`src/rtl/csd_seq_ctrl.sv`:
```
//----------------------------------------------------------------------------
// Module   : csd_seq_ctrl
// Purpose  : Sequencing FSM for the CSD-pattern datapath. Scans the CSD
//            memory for +1 digits, stores the first K_COUNT hit indices in
//            K memory, reloads them into the K registers, fetches the CSD
//            digits they address and latches the datapath result flags.
// Revision : 1.0 - initial release
//----------------------------------------------------------------------------
`default_nettype none

module csd_seq_ctrl #(
  parameter logic [3:0]  SCAN_LAST = 4'd15,
  parameter int unsigned K_COUNT   = 4
) (
  input  logic       clk,
  input  logic       reset,
  input  logic       go,
  input  logic       Zcsd,
  input  logic       Zcnt,
  input  logic       Zk,
  input  logic       ZCsdK,
  output logic       start,
  output logic       weCsd,
  output logic       reCsd,
  output logic       weK,
  output logic       reK,
  output logic       Load,
  output logic       enable,
  output logic       loadCnt,
  output logic       enCnt,
  output logic [3:0] sel_i,
  output logic       kSel,
  output logic       selSaveK,
  output logic       busy,
  output logic       done,
  output logic       found,
  output logic       kGap,
  output logic       csdSym
);

  localparam logic [3:0] SEL_LAST = 4'(K_COUNT);

  typedef enum logic [3:0] {
    IDLE  = 4'd0,
    INIT  = 4'd1,
    S_RD  = 4'd2,
    S_CHK = 4'd3,
    S_INC = 4'd4,
    S_WR  = 4'd5,
    K_CLR = 4'd6,
    K_INC = 4'd7,
    K_RD  = 4'd8,
    K_CAP = 4'd9,
    F_RD  = 4'd10,
    F_CAP = 4'd11,
    EVAL  = 4'd12,
    DONE  = 4'd13
  } state_t;

  state_t     state_q;
  logic [3:0] s_q;
  logic [3:0] sel_q;
  logic       found_q;
  logic       kgap_q;
  logic       csdsym_q;

  // A scan step may advance only while the scan index has not reached the end
  logic       scan_more;
  assign scan_more = (s_q != SCAN_LAST);

  // State walk, scan index, fetch address select and latched results
  always_ff @(posedge clk) begin
    if (reset) begin
      state_q  <= IDLE;
      s_q      <= 4'd0;
      sel_q    <= 4'd0;
      found_q  <= 1'b0;
      kgap_q   <= 1'b0;
      csdsym_q <= 1'b0;
    end else begin
      case (state_q)
        IDLE:  if (go) state_q <= INIT;
        INIT: begin
          s_q     <= 4'd0;
          sel_q   <= 4'd0;
          state_q <= S_RD;
        end
        S_RD:  state_q <= S_CHK;
        S_CHK: begin
          if (Zcsd) begin
            state_q <= S_INC;
          end else if (scan_more) begin
            s_q     <= s_q + 4'd1;
            state_q <= S_RD;
          end else begin
            // Scan exhausted without enough hits: report a clean failure
            found_q  <= 1'b0;
            kgap_q   <= 1'b0;
            csdsym_q <= 1'b0;
            state_q  <= DONE;
          end
        end
        S_INC: state_q <= S_WR;
        S_WR: begin
          // A full hit count wins even on the last scanned address
          if (Zcnt) begin
            state_q <= K_CLR;
          end else if (scan_more) begin
            s_q     <= s_q + 4'd1;
            state_q <= S_RD;
          end else begin
            found_q  <= 1'b0;
            kgap_q   <= 1'b0;
            csdsym_q <= 1'b0;
            state_q  <= DONE;
          end
        end
        K_CLR: state_q <= K_INC;
        K_INC: state_q <= K_RD;
        K_RD:  state_q <= K_CAP;
        K_CAP: begin
          if (Zcnt) begin
            sel_q   <= 4'd1;
            state_q <= F_RD;
          end else begin
            state_q <= K_INC;
          end
        end
        F_RD:  state_q <= F_CAP;
        F_CAP: begin
          if (sel_q == SEL_LAST) begin
            sel_q   <= 4'd0;
            state_q <= EVAL;
          end else begin
            sel_q   <= sel_q + 4'd1;
            state_q <= F_RD;
          end
        end
        EVAL: begin
          kgap_q   <= Zk;
          csdsym_q <= ZCsdK;
          found_q  <= 1'b1;
          state_q  <= DONE;
        end
        DONE:    state_q <= IDLE;
        default: state_q <= IDLE;
      endcase
    end
  end

  // Datapath strobes decoded from the state register; enable also looks at the scan outcome
  always_comb begin
    reCsd   = 1'b0;
    weK     = 1'b0;
    reK     = 1'b0;
    Load    = 1'b0;
    enable  = 1'b0;
    loadCnt = 1'b0;
    enCnt   = 1'b0;
    case (state_q)
      INIT: begin
        Load    = 1'b1;
        loadCnt = 1'b1;
      end
      S_RD:  reCsd = 1'b1;
      S_CHK: enable = ~Zcsd & scan_more;
      S_INC: enCnt = 1'b1;
      S_WR: begin
        weK    = 1'b1;
        enable = ~Zcnt & scan_more;
      end
      K_CLR: loadCnt = 1'b1;
      K_INC: enCnt = 1'b1;
      K_RD:  reK = 1'b1;
      F_RD:  reCsd = 1'b1;
      default: ;
    endcase
  end

  assign start    = (state_q != IDLE) && (state_q != DONE);
  assign busy     = (state_q != IDLE);
  assign done     = (state_q == DONE);
  assign weCsd    = 1'b0;
  assign kSel     = 1'b0;
  assign selSaveK = 1'b0;
  assign sel_i    = sel_q;
  assign found    = found_q;
  assign kGap     = kgap_q;
  assign csdSym   = csdsym_q;

endmodule

`default_nettype wire

```
`config.mk`:
```
export PLATFORM = asap7
export DESIGN_NAME = csd_seq_ctrl
export DESIGN_NICKNAME = d
export VERILOG_FILES = /design/src/rtl/csd_seq_ctrl.sv
export SDC_FILE = /design/constraint.sdc
export NUM_CORES = 1
export LEC_CHECK = 0
export BUFFER_PORTS_ARGS = -buffer_cell BUFx3_ASAP7_75t_R
export CORE_AREA = 2 2 6.6 8.6
export CORNER = TC
export DETAILED_ROUTE_END_ITERATION = 10
export DIE_AREA = 0 0 8.6 10.6
export PLACE_DENSITY = 0.82
export SKIP_LAST_GASP = 1
export SLEW_MARGIN = 20
export SYNTH_ARGS = -nofsm -noshare
export SYNTH_HDL_FRONTEND = slang
export SYNTH_SLANG_ARGS = --single-unit
```
`constraint.sdc`:
```
# times in ps, capacitances in fF
create_clock -name clk -period 580 [get_ports clk]
set_input_delay 29 -clock clk [delete_from_list [all_inputs] [get_ports clk]]
set_output_delay 29 -clock clk [all_outputs]
set_load 10 [all_outputs]
```
---- Word-level counts from Yosys, hierarchy flattened ----
Cells that the tools add are included.
storage, ports and cells
  bits of input ports ..................... 7
  register bits after elaboration ......... 15
  output and inout bits ................... 20
operators by class
  bitwise gates (word level) .............. 4
  multiplexer cells ....................... 33
  eq/ne operators ......................... 20
  add/sub/neg operators ................... 2
  reduce and logical (&&, ||, !) cells .... 12
operator list
  operator                                             number
  case mux 4 bit (13 select lines)                     1
  two-way mux 4 bit                                    10
  equality test 4 bit, second input constant           6
  case mux 4 bit (3 select lines)                      2
  equality test 4 x 3 -> 1 bit, second input constant  5
  two-way mux 1 bit                                    15
  case mux 1 bit (3 select lines)                      3
  nonzero test 3 bit                                   3
  adder 4 x 1 -> 4 bit, second input constant          2
  equality test 4 x 2 -> 1 bit, second input constant  2
  inequality test 2 bit, second input constant         4
  inequality test 4 bit, second input constant         2
  AND reduction 3 bit                                  2
  OR reduction 2 bit                                   3
  equality test 4 x 1 -> 1 bit, second input constant  1
  logical NOT 4 bit                                    1
  nonzero test 4 bit                                   1
  two-way mux 3 bit                                    1
  bitwise AND 1 bit                                    2
  NOT 1 bit                                            2
  case mux 1 bit (2 select lines)                      1
  AND reduction 2 bit                                  1
  logical AND 1 bit                                    1

---- Logic depth before layout (Yosys ltp) ----
  word-level depth ........................ 4
  gate-level depth with buffers ........... 7
  gate-level depth less buffers ........... 5

---- Least setup slack after synthesis ----
OpenSTA, ideal clock, no wires.
  path kind ............................... register to register
  start point ............................. reg state_q[2]
  end point ............................... reg s_q[2]
  path buffers ............................ 1
  arrival time ............................ 272.2 ps
  slack ................................... 289.9 ps
  cell stages (with the launch flop) ...... 7
  path through ............................ DFFHQNx1 -> INVx2 -> AND4x2 -> OA211x2 -> BUFx6f -> AND4x1 -> OA21x2
on the way
  cells in the longest elaborated chain, start to end .. 3
  elaborated cells between the ends (all ways) .. 8
  those cells by class .................... eq/ne: 5; mux: 1; reduce/logical: 2
ends and longest elaborated chain
  what                                                                                 RTL line  text
  start, declared                                                                      60        state_t state_q;
  start signal, assigned                                                               74        state_q <= IDLE;
  start signal, assigned                                                               82        IDLE: if (go) state_q <= INIT;
  start signal, assigned                                                               86        state_q <= S_RD;
  equality test 4 x 3 -> 1 bit (tied with other cells)                                 81        case (state_q)
  inequality test 2 bit (no source line) / nonzero test 3 bit (equally long branches)  n/a
  AND reduction 3 bit (no source line)                                                 n/a
  end signal, assigned                                                                 93        s_q <= s_q + 4'd1;
  end signal, assigned                                                                 109       s_q <= s_q + 4'd1;
  end, declared                                                                        61        logic [3:0] s_q;
Several ways; a longest one is shown, not always the timed one.
A chain may end at the register's enable or synchronous reset.

---- Worst setup path in the final report ----
  start point ............................. reg state_q[1]
  end point ............................... out enable
on the way
  cells in the longest elaborated chain, start to end .. 2
  elaborated cells between the ends (all ways) .. 3
  those cells by class .................... eq/ne: 2; mux: 1
ends and longest elaborated chain
  what                                                                                 RTL line  text
  equality test 4 x 3 -> 1 bit / equality test 4 x 2 -> 1 bit (equally long branches)  160       case (state_q)
  case mux 1 bit (2 select lines) (*)                                                  160
  end, declared                                                                        28        output logic enable,
Mark *: on every way between the ends. The rest lies on a longest branch, timed or not.

==> impl_metrics.toml <==
[place]
gp_congestion = 0.553
hpwlAfterDp_um = 294
place_area_um2 = 18.6
numPlacedInstances = 201
port-buffer-count = 23

[clocking]
cts_root_buf = "BUFx2"
cts_buffers = 3
cts-resized-gates = 0
cts_max_level = 1
cts_setup_buffers = 0
cts_tree = "done"
cts.sink_count = 15
path_clk_slew_ps = 27
ctsHoldBuffers = 0
clk_latency_ps = 43
cts_buffer_depth = 2

[sta]
setup_tns_ps = 0
relSlewSlack_pct = 57.9
hold_viol = 0
finalCritPeriodShare_pct = 61.5
rsz0062_at_grt = "no"
fmax_mhz = 2800
setup_violations = 0
max_slew.worst_pin.slew_ps = 135
min_period_ps = 357
fin_skew_ps = 3.42
finalMaxSlewViolations = 0

[cells_and_area]
num-fill-cells = 171
stdcell_count = 205
drive_gt1_share_pct = 37.7
syn2layout_area_growth_pct = 16.6
fin_nets = 167
utilization_pct = 67.1
fin_area_um2 = 18.9
antenna_cells = 0

[setup_path]
timing.rr.end = "s_q[3]"
crit_type = "flop to output pin"
reg2reg_from = "state_q[1]"
arrival_ps = 328
startpoint_type = "flop"
r2r_cells = 5
cp.required_ps = 551
critPathCapture = "enable"
crit_start = "state_q[1]"
worstPathMaxFanout = 17
r2r_slack_ps = 282
endpoint_kind = "output pin"

[hold_path]
min_path_cells = 2
hp-class = "input port to flop"

[power]
power_leakage_nw = 17.7
p_comb_share_pct = 32.9
p_seq_share_pct = 45.4
p_clk_share_pct = 21.7
power_density_nw_per_um2 = 4000
netSwitchingFraction_pct = 37.0
ir_drop_mv = 1.96
power_switching_w = 0.0000280
p_int_w = 0.0000477

[floorplanning]
dieArea_um2 = 91.2
row_count = 23
die_width_um = 8.60
start_util_pct = 57.6
io_pins = 27
core_um2 = 28.2
fp.dieH_um = 10.6

[route]
dr.pass1.iters = 4
num_vias = 1387
drtIter0Drc = 13
routedWlPerCell_um = 1.74
via_per_inst = 6.77
ant_nets = 0
routed_wl_um = 357
drcViolationCount = 0

[synthesis]
ys.warnings.count = 1
synth-seq-cells = 15
syn_area_um2 = 16.2
postSynthAreaPerCell_um2 = 0.114
postSynthCellCount = 142
yosysUniqueCellTypes = 28
ys_seq_area_share_pct = 27.0

[global_route]
grt_use_total_pct = 4.68
grt_busiest_layer = "M3"
overflow = 0
grt_pass1_vias = 1295
grt_first_pass_wirelength_um = 571
grt_max_degree = 18
grtUsagem3_pct = 10.3
grt_util_m2_pct = 7.63
grtUsagem4_pct = 2.00

[flow_run]
drv_cap = 0

[outcome]
outcome = "finished, final reports clean"
==> synthesized netlist by cell type <==
cell type   n  area, um^2
AOI221x1    2       0.408
AOI211x1    2       0.350
BUFx6f      2       0.292
AOI21x1     3       0.350
AO21x1      9       0.787
OR5x1       3       0.350
AND4x1      6       0.612
OA211x2     6       0.700
BUFx2       9       0.656
OAI21x1     4       0.467
DFFHQNx1   15        4.37
XOR2x1      1       0.175
INVx1      18       0.787
OR4x1       4       0.408
AND4x2      2       0.233
AO22x1      1       0.131
OR2x2       1      0.0875
OR3x1       8       0.700
NOR2x1      5       0.437
OA21x2     14        1.43
AO221x1     2       0.292
INVx2       3       0.175
OA31x2      1       0.219
TIELOx1     1      0.0437
AND3x1      7       0.612
AND2x2      6       0.525
BUFx3       1      0.0875
NAND2x1     6       0.525
==> logic make-up (layout without fill, tap and decap cells) <==
logic type	count (synthesis)	in the layout	share of synthesized area, %
compound gates	44	44	31.7
simple gates	48	48	27.7
buf+inv	33	48	12.3
other cells	1	3	0.270
xor+xnor	1	1	1.08
flops	15	15	27.0
==> final cells by class <==
type	count	area [um^2]	share of cell area [%]
multi-input combinational	93	9.80	51.8
tap	46	1.34	7.09
inverter	21	0.962	5.09
tie	3	0.131	0.694
sequential	15	4.37	23.1
clock buffer	4	0.292	1.54
timing repair buffer	23	2.01	10.6
==> state kept, by name, summed over array words and instances, names as in the netlist <==
signal / count
s_q: 4
sel_i: 4
state_q: 4
csdSym: 1
found: 1
kGap: 1
==> metrics by stage <==
stage / setup slack (ps) / power (W) / hold WS, ps
after CTS: 226 / 0.0000758 / 1.70
after detailed placement: 278 / 0.0000605 / 52.5
after global routing: 214 / 0.0000776 / 1.67
final: 223 / 0.0000756 / 1.77
after floorplan: 290 / 0.0000569 / 42.1
after global placement: 280 / 0.0000602 / 51.1
==> power by group through the flow <==
stage                     Clock [W]  Combinational (W)  Sequential [W]
final                     0.0000164          0.0000249       0.0000343
after floorplan                   0          0.0000231       0.0000337
after global routing      0.0000174          0.0000258       0.0000345
after detailed placement          0          0.0000249       0.0000356
after CTS                 0.0000166          0.0000249       0.0000343
after global placement            0          0.0000247       0.0000356
==> routing by layer <==
metal	vias up	wire length [um]
M2	751	110
M5	0	24
M6	0	0
M1	532	-
M3	82	184
M7	-	0
M4	22	37
==> placed cells by master, fill, tap and decap left out, drive strengths merged, types with 2 or more instances in the layout <==
cell type  Yosys  final
AO21           9      9
OAI21          4      4
NAND2          6      6
NOR2           5      5
BUF           12     27
OR3            8      8
AO221          2      2
AND3           7      7
AOI221         2      2
OA21          14     14
AOI211         2      2
INV           21     21
TIELO          1      3
OA211          6      6
OR5            3      3
AOI21          3      3
AND2           6      6
OR4            4      4
AND4           8      8
DFFHQN        15     15
==> how the worst min path moves through the flow <==
stage	from	endpoint	slack, ps
6_report	reset	sel_i[1]	2
5_1_grt	reset	sel_i[1]	2
4_1_cts	reset	sel_i[1]	2
3_5_place_dp	reset	sel_i[1]	53
3_3_place_gp	reset	sel_i[3]	51
2_1_floorplan	ZCsdK	csdSym	42
==> critical path, cell delays in order (launching register included) <==
cell      delay (ps)
DFFHQNx1         111
INVx2             43
OR5x1             52
OA211x2           44
BUFx3             32
Power figures use the tool's default switching activity.
